**src/rtl/mmio_uart_tx.sv**
```systemverilog
// mmio_uart_tx: memory-mapped 8N1 UART transmitter with a small TX FIFO
module mmio_uart_tx #(
   parameter logic [31:0] BASE_ADDR    = 32'h1000_0000,
   parameter int          CLKS_PER_BIT = 868,
   parameter int          FIFO_DEPTH   = 4
) (
   input  logic        clk,
   input  logic        reset,
   input  logic        we,
   input  logic [2:0]  dop,
   input  logic [31:0] dm_addr,
   input  logic [31:0] data_in,
   output logic [31:0] rdata,
   output logic        sel,
   output logic        tx,
   output logic        busy
);
   localparam int AW = $clog2(FIFO_DEPTH);
   localparam int BW = $clog2(CLKS_PER_BIT);
   localparam logic [1:0] S_IDLE = 2'd0, S_START = 2'd1, S_DATA = 2'd2, S_STOP = 2'd3;
   localparam logic [AW:0] DEPTH = (AW+1)'(FIFO_DEPTH);
   localparam logic [BW-1:0] BMAX = BW'(CLKS_PER_BIT - 1);
   logic [7:0]    r_mem [FIFO_DEPTH];
   logic [AW-1:0] r_wp, r_rp;
   logic [AW:0]   r_cnt;
   logic [1:0]    r_st;
   logic [BW-1:0] r_bcnt;
   logic [2:0]    r_bidx;
   logic [7:0]    r_shift;
   logic          r_tx, r_ovf;
   logic          w_push_req, w_clr, w_empty, w_full, w_bit_end, w_pop, w_push, w_unused;
   assign sel        = dm_addr[31:3] == BASE_ADDR[31:3];
   assign w_push_req = we & sel & ~dm_addr[2];
   assign w_clr      = we & sel & dm_addr[2];
   assign w_empty    = r_cnt == '0;
   assign w_full     = r_cnt == DEPTH;
   assign w_bit_end  = r_bcnt == '0;
   // a pop on the stop-bit end frees a slot, so a push on that edge is still accepted when full
   assign w_pop      = ~w_empty & ((r_st == S_IDLE) | ((r_st == S_STOP) & w_bit_end));
   assign w_push     = w_push_req & (~w_full | w_pop);
   assign rdata      = (sel & dm_addr[2]) ? {28'b0, r_ovf, w_full, w_empty, r_st != S_IDLE} : '0;
   assign tx         = r_tx;
   assign busy       = (r_st != S_IDLE) | ~w_empty;
   assign w_unused   = ^{dop, data_in[31:8], dm_addr[1:0]};
   always_ff @(posedge clk)
      if (w_push) r_mem[r_wp] <= data_in[7:0];
   always_ff @(posedge clk) begin
      if (reset) begin
         r_wp  <= '0;
         r_rp  <= '0;
         r_cnt <= '0;
         r_ovf <= 1'b0;
      end else begin
         if (w_push) r_wp <= r_wp + AW'(1);
         if (w_pop) r_rp <= r_rp + AW'(1);
         r_cnt <= r_cnt + (AW+1)'(w_push) - (AW+1)'(w_pop);
         r_ovf <= (w_push_req & ~w_push) | (r_ovf & ~w_clr);
      end
   end
   always_ff @(posedge clk) begin
      if (reset) begin
         r_st    <= S_IDLE;
         r_tx    <= 1'b1;
         r_bcnt  <= '0;
         r_bidx  <= '0;
         r_shift <= '0;
      end else begin
         case (r_st)
            S_IDLE:
               if (w_pop) begin
                  r_st    <= S_START;
                  r_shift <= r_mem[r_rp];
                  r_bcnt  <= BMAX;
                  r_tx    <= 1'b0;
               end
            S_START:
               if (!w_bit_end) r_bcnt <= r_bcnt - BW'(1);
               else begin
                  r_st   <= S_DATA;
                  r_bidx <= '0;
                  r_bcnt <= BMAX;
                  r_tx   <= r_shift[0];
               end
            S_DATA:
               if (!w_bit_end) r_bcnt <= r_bcnt - BW'(1);
               else begin
                  r_bcnt <= BMAX;
                  if (r_bidx == 3'd7) begin
                     r_st <= S_STOP;
                     r_tx <= 1'b1;
                  end else begin
                     r_bidx  <= r_bidx + 3'd1;
                     r_shift <= r_shift >> 1;
                     r_tx    <= r_shift[1];
                  end
               end
            S_STOP:
               if (!w_bit_end) r_bcnt <= r_bcnt - BW'(1);
               else if (w_pop) begin
                  r_st    <= S_START;
                  r_shift <= r_mem[r_rp];
                  r_bcnt  <= BMAX;
                  r_tx    <= 1'b0;
               end else r_st <= S_IDLE;
         endcase
      end
   end
endmodule

```
**config.mk**
```make
export PLATFORM = asap7
export DESIGN_NAME = mmio_uart_tx
export DESIGN_NICKNAME = d
export VERILOG_FILES = /design/src/rtl/mmio_uart_tx.sv
export SDC_FILE = /design/constraint.sdc
export NUM_CORES = 1
export LEC_CHECK = 0
export ABC_AREA = 1
export BUFFER_PORTS_ARGS = -buffer_cell BUFx2_ASAP7_75t_R
export CAP_MARGIN = 15
export CORE_ASPECT_RATIO = 1.25
export CORE_UTILIZATION = 50
export CORNER = BC
export DETAILED_ROUTE_END_ITERATION = 10
export PLACE_DENSITY = 0.75
export RECOVER_POWER = 50
export SYNTH_ARGS = -nofsm -noshare
export SYNTH_HDL_FRONTEND = slang
export SYNTH_SLANG_ARGS = --single-unit
```
**constraint.sdc**
```tcl
# times in ps, capacitances in fF
create_clock -name clk -period 590 [get_ports clk]
set_input_delay 59 -clock clk [delete_from_list [all_inputs] [get_ports clk]]
set_output_delay 59 -clock clk [all_outputs]
set_load 1 [all_outputs]
```
Word level (Yosys, flattened, before mapping)
Memories as Yosys holds them, arrays and structs flattened. A register that Yosys moved wholly into a read port is not among the register bits.
Cells that the tools add are included.
- output and inout bits: 35
- bits in registers: 32
- bits of input ports: 70
- memories: 1
- RAM bits: 32
- reductions and logical operators: 11
- equality and inequality tests: 12
- bitwise gates (word level): 18
- add/subtract/negate cells: 6
- muxes and demuxes: 31
- memories (memory ; words ; width ; rd ports ; clocked after memory_dff ; wr ports ; RTL line ; text):
    r_mem ; 4 ; 8 ; 1 ; 1 ; 1 ; 23 ; logic [7:0] r_mem [FIFO_DEPTH];
- operators by type and width (kind ; number):
    2-to-1 mux 8 bit ; 4
    2-to-1 mux 10 bit ; 3
    one-hot mux 10 bit (3 select lines) ; 1
    == test 29 x 26 -> 1 bit, second input constant ; 1
    one-hot mux 8 bit (3 select lines) ; 1
    2-to-1 mux 2 bit ; 7
    inequality test 2 bit, second input constant ; 6
    logical NOT 10 bit ; 1
    subtractor 10 x 1 -> 10 bit, second input constant ; 1
    AND 1 bit ; 9
    2-to-1 mux 3 bit ; 3
    2-to-1 mux 1 bit ; 8
    one-hot mux 2 bit (4 select lines) ; 1
    AND reduction 4 bit ; 2
    == test 3 bit, second input constant ; 2
    one-hot mux 3 bit (2 select lines) ; 1
    inverter 1 bit ; 5
    AND reduction 5 bit ; 1
    adder 2 x 1 -> 2 bit, second input constant ; 2
    == test 2 bit, second input constant ; 2
    2-to-1 mux 4 bit ; 1
    bitwise OR 1 bit ; 4
    one-hot mux 1 bit (4 select lines) ; 1
    nonzero test 2 bit ; 2
    9 further kinds ; 9

Longest topological paths before layout
Gate-level depths: netlist (run 1).
- word-level depth: 9
- depth in mapped cells: 12
- gate-level depth less buffers: 12

Least setup slack after synthesis (run 1)
No wires, ideal clock.
- path type: reg-to-reg
- start: register r_st[0]
- end: register r_cnt[1]
- cell stages (with the launch flop): 11
- path slack: 326.4 ps
- arrival: 248.6 ps
- setup time: 15.0 ps
- required time: 575.0 ps
- period minus slack after synthesis: 263.6 ps
- buffers on the path: 0
- cell sequence: DFFHQNx1 INVx2 NAND2x1 NAND2x1 INVx2 NOR2x1 NAND2x1 AOI21x1 OAI21x1 FAx1 AND2x2
- word-level cells in the longest chain between the ends: 8
- elaborated cells between the ends (all ways): 9
- those cells by class: add/sub: 2; eq/ne: 1; bitwise: 5; reduce/logical: 1
- RTL lines (what ; RTL line ; text):
    from (decl) ; 26 ; logic [1:0] r_st;
    from (signal assigned) ; 62 ; r_st <= S_IDLE;
    from (signal assigned) ; 71 ; r_st <= S_START;
    from (signal assigned) ; 79 ; r_st <= S_DATA;
    == test 2 bit ; 39 ; assign w_pop = ~w_empty & ((r_st == S_IDLE) | ((r_st == S_STOP) & w_bit_end));
    AND 1 bit ; 39 ;
    bitwise OR 1 bit * ; 39 ;
    AND 1 bit * ; 39 ;
    bitwise OR 1 bit ; 40 ; assign w_push = w_push_req & (~w_full | w_pop);
    AND 1 bit ; 40 ;
    adder 3 x 1 -> 3 bit ; 56 ; r_cnt <= r_cnt + (AW+1)'(w_push) - (AW+1)'(w_pop);
    subtractor 3 x 1 -> 3 bit * ; 56 ;
    to (signal assigned) ; 56 ;
    to (decl) ; 25 ; logic [AW:0] r_cnt;
Every way passes the cells marked *; elsewhere a longest branch is shown, timed or not.
A chain may end at the register's enable or synchronous reset.

Worst setup path in the final report (run 1)
- start: register r_bcnt[0]
- end: register r_cnt[1]
- word-level cells in the longest chain between the ends: 8
- RTL lines (what ; RTL line ; text):
    from (decl) ; 27 ; logic [BW-1:0] r_bcnt;
    from (signal assigned) ; 77 ; if (!w_bit_end) r_bcnt <= r_bcnt - BW'(1);
    from (signal assigned) ; 85 ; if (!w_bit_end) r_bcnt <= r_bcnt - BW'(1);
    from (signal assigned) ; 98 ; if (!w_bit_end) r_bcnt <= r_bcnt - BW'(1);
    logical NOT 10 bit * ; 37 ; assign w_bit_end = r_bcnt == '0;
    AND 1 bit * ; 39 ;
    bitwise OR 1 bit * ; 39 ;
    AND 1 bit * ; 39 ;
    bitwise OR 1 bit ; 40 ;
    AND 1 bit ; 40 ;
    adder 3 x 1 -> 3 bit ; 56 ;
    subtractor 3 x 1 -> 3 bit * ; 56 ;
Marks and branches as above.

==> impl_metrics.csv, run 1 <==
group,metric,value,unit
hold_path,hold_end,"r_ovf$_SDFF_PP0_",
setup_path,endpoint_kind,"register",
die,ioPinCount,105,
sta,timing.fmax,3400,MHz
die,dieArea,155,um2
clock_network,h-tree-depth,3,
routing,postRouteAntennaNets,0,
hold_path,hold_class,"in -> reg",
sta,hold_violations,0,
synthesis,ys_ff_latch,66,
grt,grt_pass1_wl,1470,um
clock_network,cts.repair.resized,0,
die,fp.dieW,11.3,um
placement,dpl.hpwl,692,um
sta,tightest_slew,107,ps
routing,viasPerCell,6.15,
routing,wl_m2,329,um
synthesis,yosysUniqueCellTypes,31,
power_and_ir_drop,power.density,12100,nW/um2
synthesis,synth_top_area_share,35.2,%
routing,routed-wl-m4,57,um
sta,fin_crit_sh,49.9,%
synthesis,synthTopCellsByCount,"66 x DFFHQNx1, 58 x NAND2x1, 41 x NOR2x1",
placement,dp.cells,554,
synthesis,synth.most_common_cell,"DFFHQNx1",
synthesis,synth_area_leader_cell,"DFFHQNx1",
grt,grt_pass1_vias,3475,
routing,drt-total-wl,885,um
synthesis,synth.area.top_cells,"DFFHQNx1 35%, NAND2x1 9.3%, OAI21x1 8.5%",
cells_and_area,nNetsFinal,552,
setup_path,r2r_start,"r_bcnt[0]$_SDFF_PP0_",
placement,port-buffer-count,47,
synthesis,ys_seq_area_share,35.2,%
cells_and_area,final_cells,568,
cells_and_area,layout-drive-gt1-share,24.8,%
sta,grt_setup_unrepaired,"false",
grt,track_usage,7.32,%
clock_network,cts_tree,"done",
routing,drt_iter0_drc,28,
routing,first_pass_iters,3,
sta,setup_ws,296,ps
sta,fin_skew,2.71,ps
synthesis,yosys_warnings,1,
status,outcome,"complete, no violations",
die,num_rows,42,
clock_network,cts-buffers-inserted,9,
sta,setup_tns,0,ps
die,initial_utilization,51.9,%
placement,pre_cts_ws,302,ps
synthesis,syn-cell-area,54.6,um2
die,die_h,13.7,um
setup_path,cp.arrival,333,ps
hold_path,min_from,"dm_addr[2]",
setup_path,worstPathRequired,629,ps
power_and_ir_drop,peakVddDrop,4.58,mV
setup_path,critical_path_class,"reg -> reg",
power_and_ir_drop,power_leakage,37.0,nW
synthesis,syn_inst,437,
sta,period_needed,294,ps
clock_network,clock_latency,46,ps
synthesis,synthArstFlopShare,0,%
synthesis,avgSynthCellArea,0.125,um2
routing,vias,3495,
setup_path,startpoint_type,"register",
clock_network,post-cts-setup-buffer-count,0,
power_and_ir_drop,finalPower,0.719,mW
placement,gp_congestion,0.522,
routing,m3RoutedLength,437,um
clock_network,cts-root-buf,"BUFx4",
cells_and_area,area_delta_synth_final,8.38,%
flow_run,max_cap_viol_count,0,
sta,drv_slew,0,
routing,post_drt_wl_per_cell,1.56,um
clock_network,cts_sinks,66,
cells_and_area,antenna_cells,0,
clock_network,clockBufferDepth,2,
clock_network,clk_pin_slew,15,ps
routing,drc,0,
die,coreArea,105,um2
setup_path,cp_max_fo,8,
grt,grt_max_degree,21,
hold_path,min_path_cells,2,
setup_path,r2r-end,"r_cnt[1]$_SDFF_PP0_",
grt,gr-total-overflow,0,
sta,max_slew_margin,66.5,%
sta,finalSetupViolCount,0,
clock_network,cts_hold_buf,0,
synthesis,synth_flop_cell,"DFFHQNx1",
setup_path,rrSetupSlack,296,ps
setup_path,reg2reg_depth,9,
[report_power, final]
group          leakage (nW)  internal [mW]  switching (mW)
Sequential             9.46          0.221          0.0313
Combinational          26.0          0.150           0.186
Clock                  1.46         0.0734          0.0577
Total                  37.0          0.445           0.275
[critical path, cell delays in order (launching register included)]
cell and delay [ps]:
DFFHQNx1 50, NAND2x2 18, NOR2x1 19, NAND3x1 27, OAI21x1 25, NAND2x1 40
AOI21x1 30, OAI21x1 19, FAx1 37, AND2x2 18
[worst max path at each step]
stage / from / endpoint / slack, ps / depth (start not counted)
global route: r_bcnt[0]$_SDFF_PP0_ / r_cnt[1]$_SDFF_PP0_ / 283 / 9
finish: r_bcnt[0]$_SDFF_PP0_ / r_cnt[1]$_SDFF_PP0_ / 296 / 9
detailed placement: r_st[0]$_SDFFE_PP0P_ / r_cnt[1]$_SDFF_PP0_ / 302 / 10
floorplan: r_st[0]$_SDFFE_PP0P_ / r_cnt[1]$_SDFF_PP0_ / 326 / 10
global placement: r_st[0]$_SDFFE_PP0P_ / r_cnt[1]$_SDFF_PP0_ / 305 / 10
CTS: r_st[0]$_SDFFE_PP0P_ / r_cnt[1]$_SDFF_PP0_ / 305 / 10
[registers in the layout (all words and copies together) (netlist names), named ones only]
name,flops
r_bcnt,10
r_bidx,3
r_cnt,3
r_mem,32
r_ovf,1
r_rp,2
r_shift,8
r_st,2
r_wp,2
tx,1
[metrics by stage]
step	util, %	hold slack, ps	instance area [um2]
6_report	56.2	28.2	59.2
5_1_grt	56.2	27.0	59.2
4_1_cts	56.7	26.8	59.7
3_5_place_dp	55.0	34.5	57.9
3_3_place_gp	55.0	34.2	57.9
2_1_floorplan	-	33.4	55.8
[metal layers]
layer | track usage, % | up-vias | share of wire (%)
M3 | 14.6 | 146 | 49
M2 | 14.8 | 1806 | 37
M7 | 0 | - | 0
M6 | 0 | 0 | 0
M1 | - | 1477 | -
M5 | 3.93 | 0 | 6.9
M4 | 2.49 | 66 | 6.4
[final cells by class]
class	count	area, um2
multi-input cells	291	29.4
fillers	594	46.1
repair buffers	47	3.43
clock inverters	1	0.0729
flip-flops and latches	66	19.2
clock buffers	13	1.69
inverters	38	1.68
well taps	84	2.45
tie cells	28	1.22
[logic make-up (layout without fill, tap and decap cells)]
logic type / count (synthesis) / count (layout) / share of synthesized area, %
buf+inv: 79 / 99 / 9.96
xor+xnor: 4 / 4 / 1.17
other cells: 1 / 28 / 0.0801
fa+ha+maj: 1 / 1 / 0.374
flops: 66 / 66 / 35.2
compound gates: 142 / 142 / 28.1
simple gates: 144 / 144 / 25.1
[layout by cell type (no fill, tap or decap)]
| cell type | count |
|---|---|
| AOI21x1 | 21 |
| INVx3 | 1 |
| NAND3x1 | 2 |
| OR5x1 | 3 |
| OA211x2 | 3 |
| NOR3x1 | 3 |
| NOR2x1 | 43 |
| AOI221x1 | 1 |
| AO32x1 | 1 |
| NAND2x2 | 2 |
| OAI22x1 | 2 |
| OAI21x1 | 40 |
| OR2x2 | 4 |
| DFFHQNx1 | 66 |
| BUFx4 | 9 |
| OR4x1 | 4 |
| AOI211x1 | 4 |
| OR3x1 | 2 |
| OA21x2 | 30 |
| AND2x2 | 15 |
| TIELOx1 | 28 |
| INVx1 | 37 |
| AND3x1 | 8 |
| NAND2x1 | 58 |
| XOR2x2 | 4 |
| BUFx2 | 48 |
| AO21x1 | 40 |
| BUFx12 | 3 |
| INVx2 | 1 |
| FAx1 | 1 |
Note: power is estimated with default switching activity, not from simulation.
==> run 2, diff against run 1 <==
clock period = 290 ps   (was 590 ps; I/O delays follow)
==> impl_metrics.csv, run 2 (synthesis gave the netlist of run 1 again) <==
group,metric,value,unit
status,outcome,"complete, no violations",
sta,timing.fmax,3740,MHz
power_and_ir_drop,power_switching,0.558,mW
cells_and_area,antenna_cells,0,
power_and_ir_drop,swShare,39.3,%
die,coreArea,105,um2
setup_path,crit_slowest_cell,"DFFHQNx1",
grt,track_usage,7.46,%
setup_path,cp.arrival,307,ps
clock_network,clock_latency,45,ps
cells_and_area,final_common_cell,"DFFHQNx1",
power_and_ir_drop,clkPwrFrac,14.9,%
cells_and_area,area_delta_synth_final,8.68,%
grt,grt_pass1_wl,1500,um
clock_network,clockBufferDepth,2,
routing,wl_m2,330,um
grt,gr-total-overflow,0,
die,ioPinCount,105,
placement,port-buffer-count,47,
setup_path,cp_slowest_stage_delay,50,ps
sta,tightest_slew,94.0,ps
routing,routed-wl-m4,62,um
routing,post_drt_wl_per_cell,1.56,um
sta,finalSetupViolCount,0,
clock_network,cts_sinks,66,
grt,grt_max_degree,20,
sta,setup_tns,0,ps
die,dieArea,155,um2
sta,grt_setup_unrepaired,"false",
routing,postRouteAntennaNets,0,
setup_path,endpoint_kind,"register",
sta,max_slew_margin,70.6,%
sta,fin_skew,2.38,ps
sta,whs,2.76,ps
cells_and_area,top_regs,"r_mem (32), r_bcnt (10), r_shift (8)",
die,num_rows,42,
setup_path,crit_start,"r_bcnt[0]$_SDFF_PP0_",
die,die_h,13.7,um
setup_path,cp_max_fo,7,
placement,dpl.hpwl,697,um
power_and_ir_drop,pwr-share-comb,49.6,%
clock_network,h-tree-depth,3,
setup_path,startpoint_type,"register",
power_and_ir_drop,power.density,23900,nW/um2
cells_and_area,final_cell_mix,"66 x DFFHQNx1, 59 x NAND2x1, 52 x BUFx2, 42 x NOR2x1",
cells_and_area,final_cells,572,
routing,m3RoutedLength,437,um
hold_path,min_from,"data_in[1]",
clock_network,cts-buffers-inserted,9,
routing,first_pass_iters,4,
routing,drt_iter0_drc,81,
placement,gp_congestion,0.518,
setup_path,critical_path_class,"reg -> reg",
setup_path,cp_common_cell,"OAI21x1",
placement,dp.cells,558,
power_and_ir_drop,peakVddDrop,8.60,mV
setup_path,worstPathRequired,330,ps
routing,drc,0,
setup_path,r2r_start,"r_bcnt[0]$_SDFF_PP0_",
clock_network,cts-root-buf,"BUFx4",
die,fp.dieW,11.3,um
sta,hold_violations,0,
setup_path,crit_path_cell_trace,"NAND2x2 > NOR2x2 > NAND3x1 > OAI21x1 > NAND2x1 > AOI21x1 > OAI21x1 > FAx1 > AND2x2",
sta,period_needed,267,ps
sta,fin_crit_sh,92.2,%
power_and_ir_drop,seqPwrFrac,35.5,%
flow_run,max_cap_viol_count,0,
hold_path,hold_class,"in -> reg",
clock_network,post-cts-setup-buffer-count,0,
setup_path,rrSetupSlack,23,ps
die,initial_utilization,51.9,%
grt,grt_pass1_vias,3520,
routing,viasPerCell,6.22,
routing,vias,3555,
power_and_ir_drop,p_int,0.860,mW
cells_and_area,layout-drive-gt1-share,25.4,%
cells_and_area,nNetsFinal,557,
routing,drt-total-wl,893,um
cells_and_area,largest_reg_flops,32,
sta,drv_slew,0,
clock_network,clk_pin_slew,15,ps
clock_network,cts_tree,"done",
power_and_ir_drop,power_leakage,37.1,nW
cells_and_area,top_register,"r_mem",
-- run 2: changes by cell type in the layout (fill, tap and decap cells not counted), moves of 2 or more --
cell / change
AND2x2: -4
AND2x4: +4
BUFx4f: +2
BUFx3: +2
BUFx2: +4
BUFx12: -3
-- run 2: final timing paths --
path	to	depth (start not counted)
min reg2reg	r_mem[3][1]$_DFFE_PP_	1
max	r_cnt[1]$_SDFF_PP0_	9
max reg2reg	r_cnt[1]$_SDFF_PP0_	9
min	r_mem[3][1]$_DFFE_PP_	3
-- run 2: power by group through the flow --
| stage | registers [mW] | logic [mW] | clock network (mW) |
|---|---|---|---|
| 2_1_floorplan | 0.511 | 0.643 | 0 |
| 3_3_place_gp | 0.517 | 0.710 | 0 |
| 3_5_place_dp | 0.518 | 0.715 | 0 |
| 4_1_cts | 0.505 | 0.718 | 0.214 |
| 5_1_grt | 0.506 | 0.740 | 0.225 |
| 6_report | 0.503 | 0.703 | 0.212 |
-- run 2: cell type report --
type | instances | area [um2]
inverters | 38 | 1.68
flip-flops and latches | 66 | 19.2
repair buffers | 52 | 3.82
multi-input cells | 291 | 29.6
tie cells | 28 | 1.22
fillers | 605 | 46.0
clock buffers | 13 | 1.30
well taps | 84 | 2.45
-- run 2: routing by layer --
metal / part of all wire, % / GRT usage [%] / up-vias
M3: 49 / 14.5 / 155
M1: - / - / 1486
M4: 6.9 / 2.73 / 68
M5: 6.9 / 4.09 / 2
M6: 0 / 0 / 0
M7: 0 / 0 / -
M2: 37 / 15.2 / 1844
-- run 2: timing repair --
item                      CTS  global route
hold endpoints to repair    1             0
resized for setup           0             0
hold buffers                1             0
-- run 2: metrics by stage --
stage	setup WS, ps	util [%]	instance area (um2)	total power, mW
final	22.7	56.4	59.4	1.42
after global routing	11.1	56.4	59.4	1.47
after CTS	29.5	56.6	59.6	1.44
after detailed placement	25.7	55.3	58.3	1.23
after global placement	27.8	55.3	58.3	1.23
after floorplan	26.4	-	55.8	1.15
-- run 2: critical path: cells and delay by family, from the launching register on --
family	cells	cell delay, ps
simple gates	5	104
compound gates	3	67
fa+ha+maj	1	37
flops	1	50
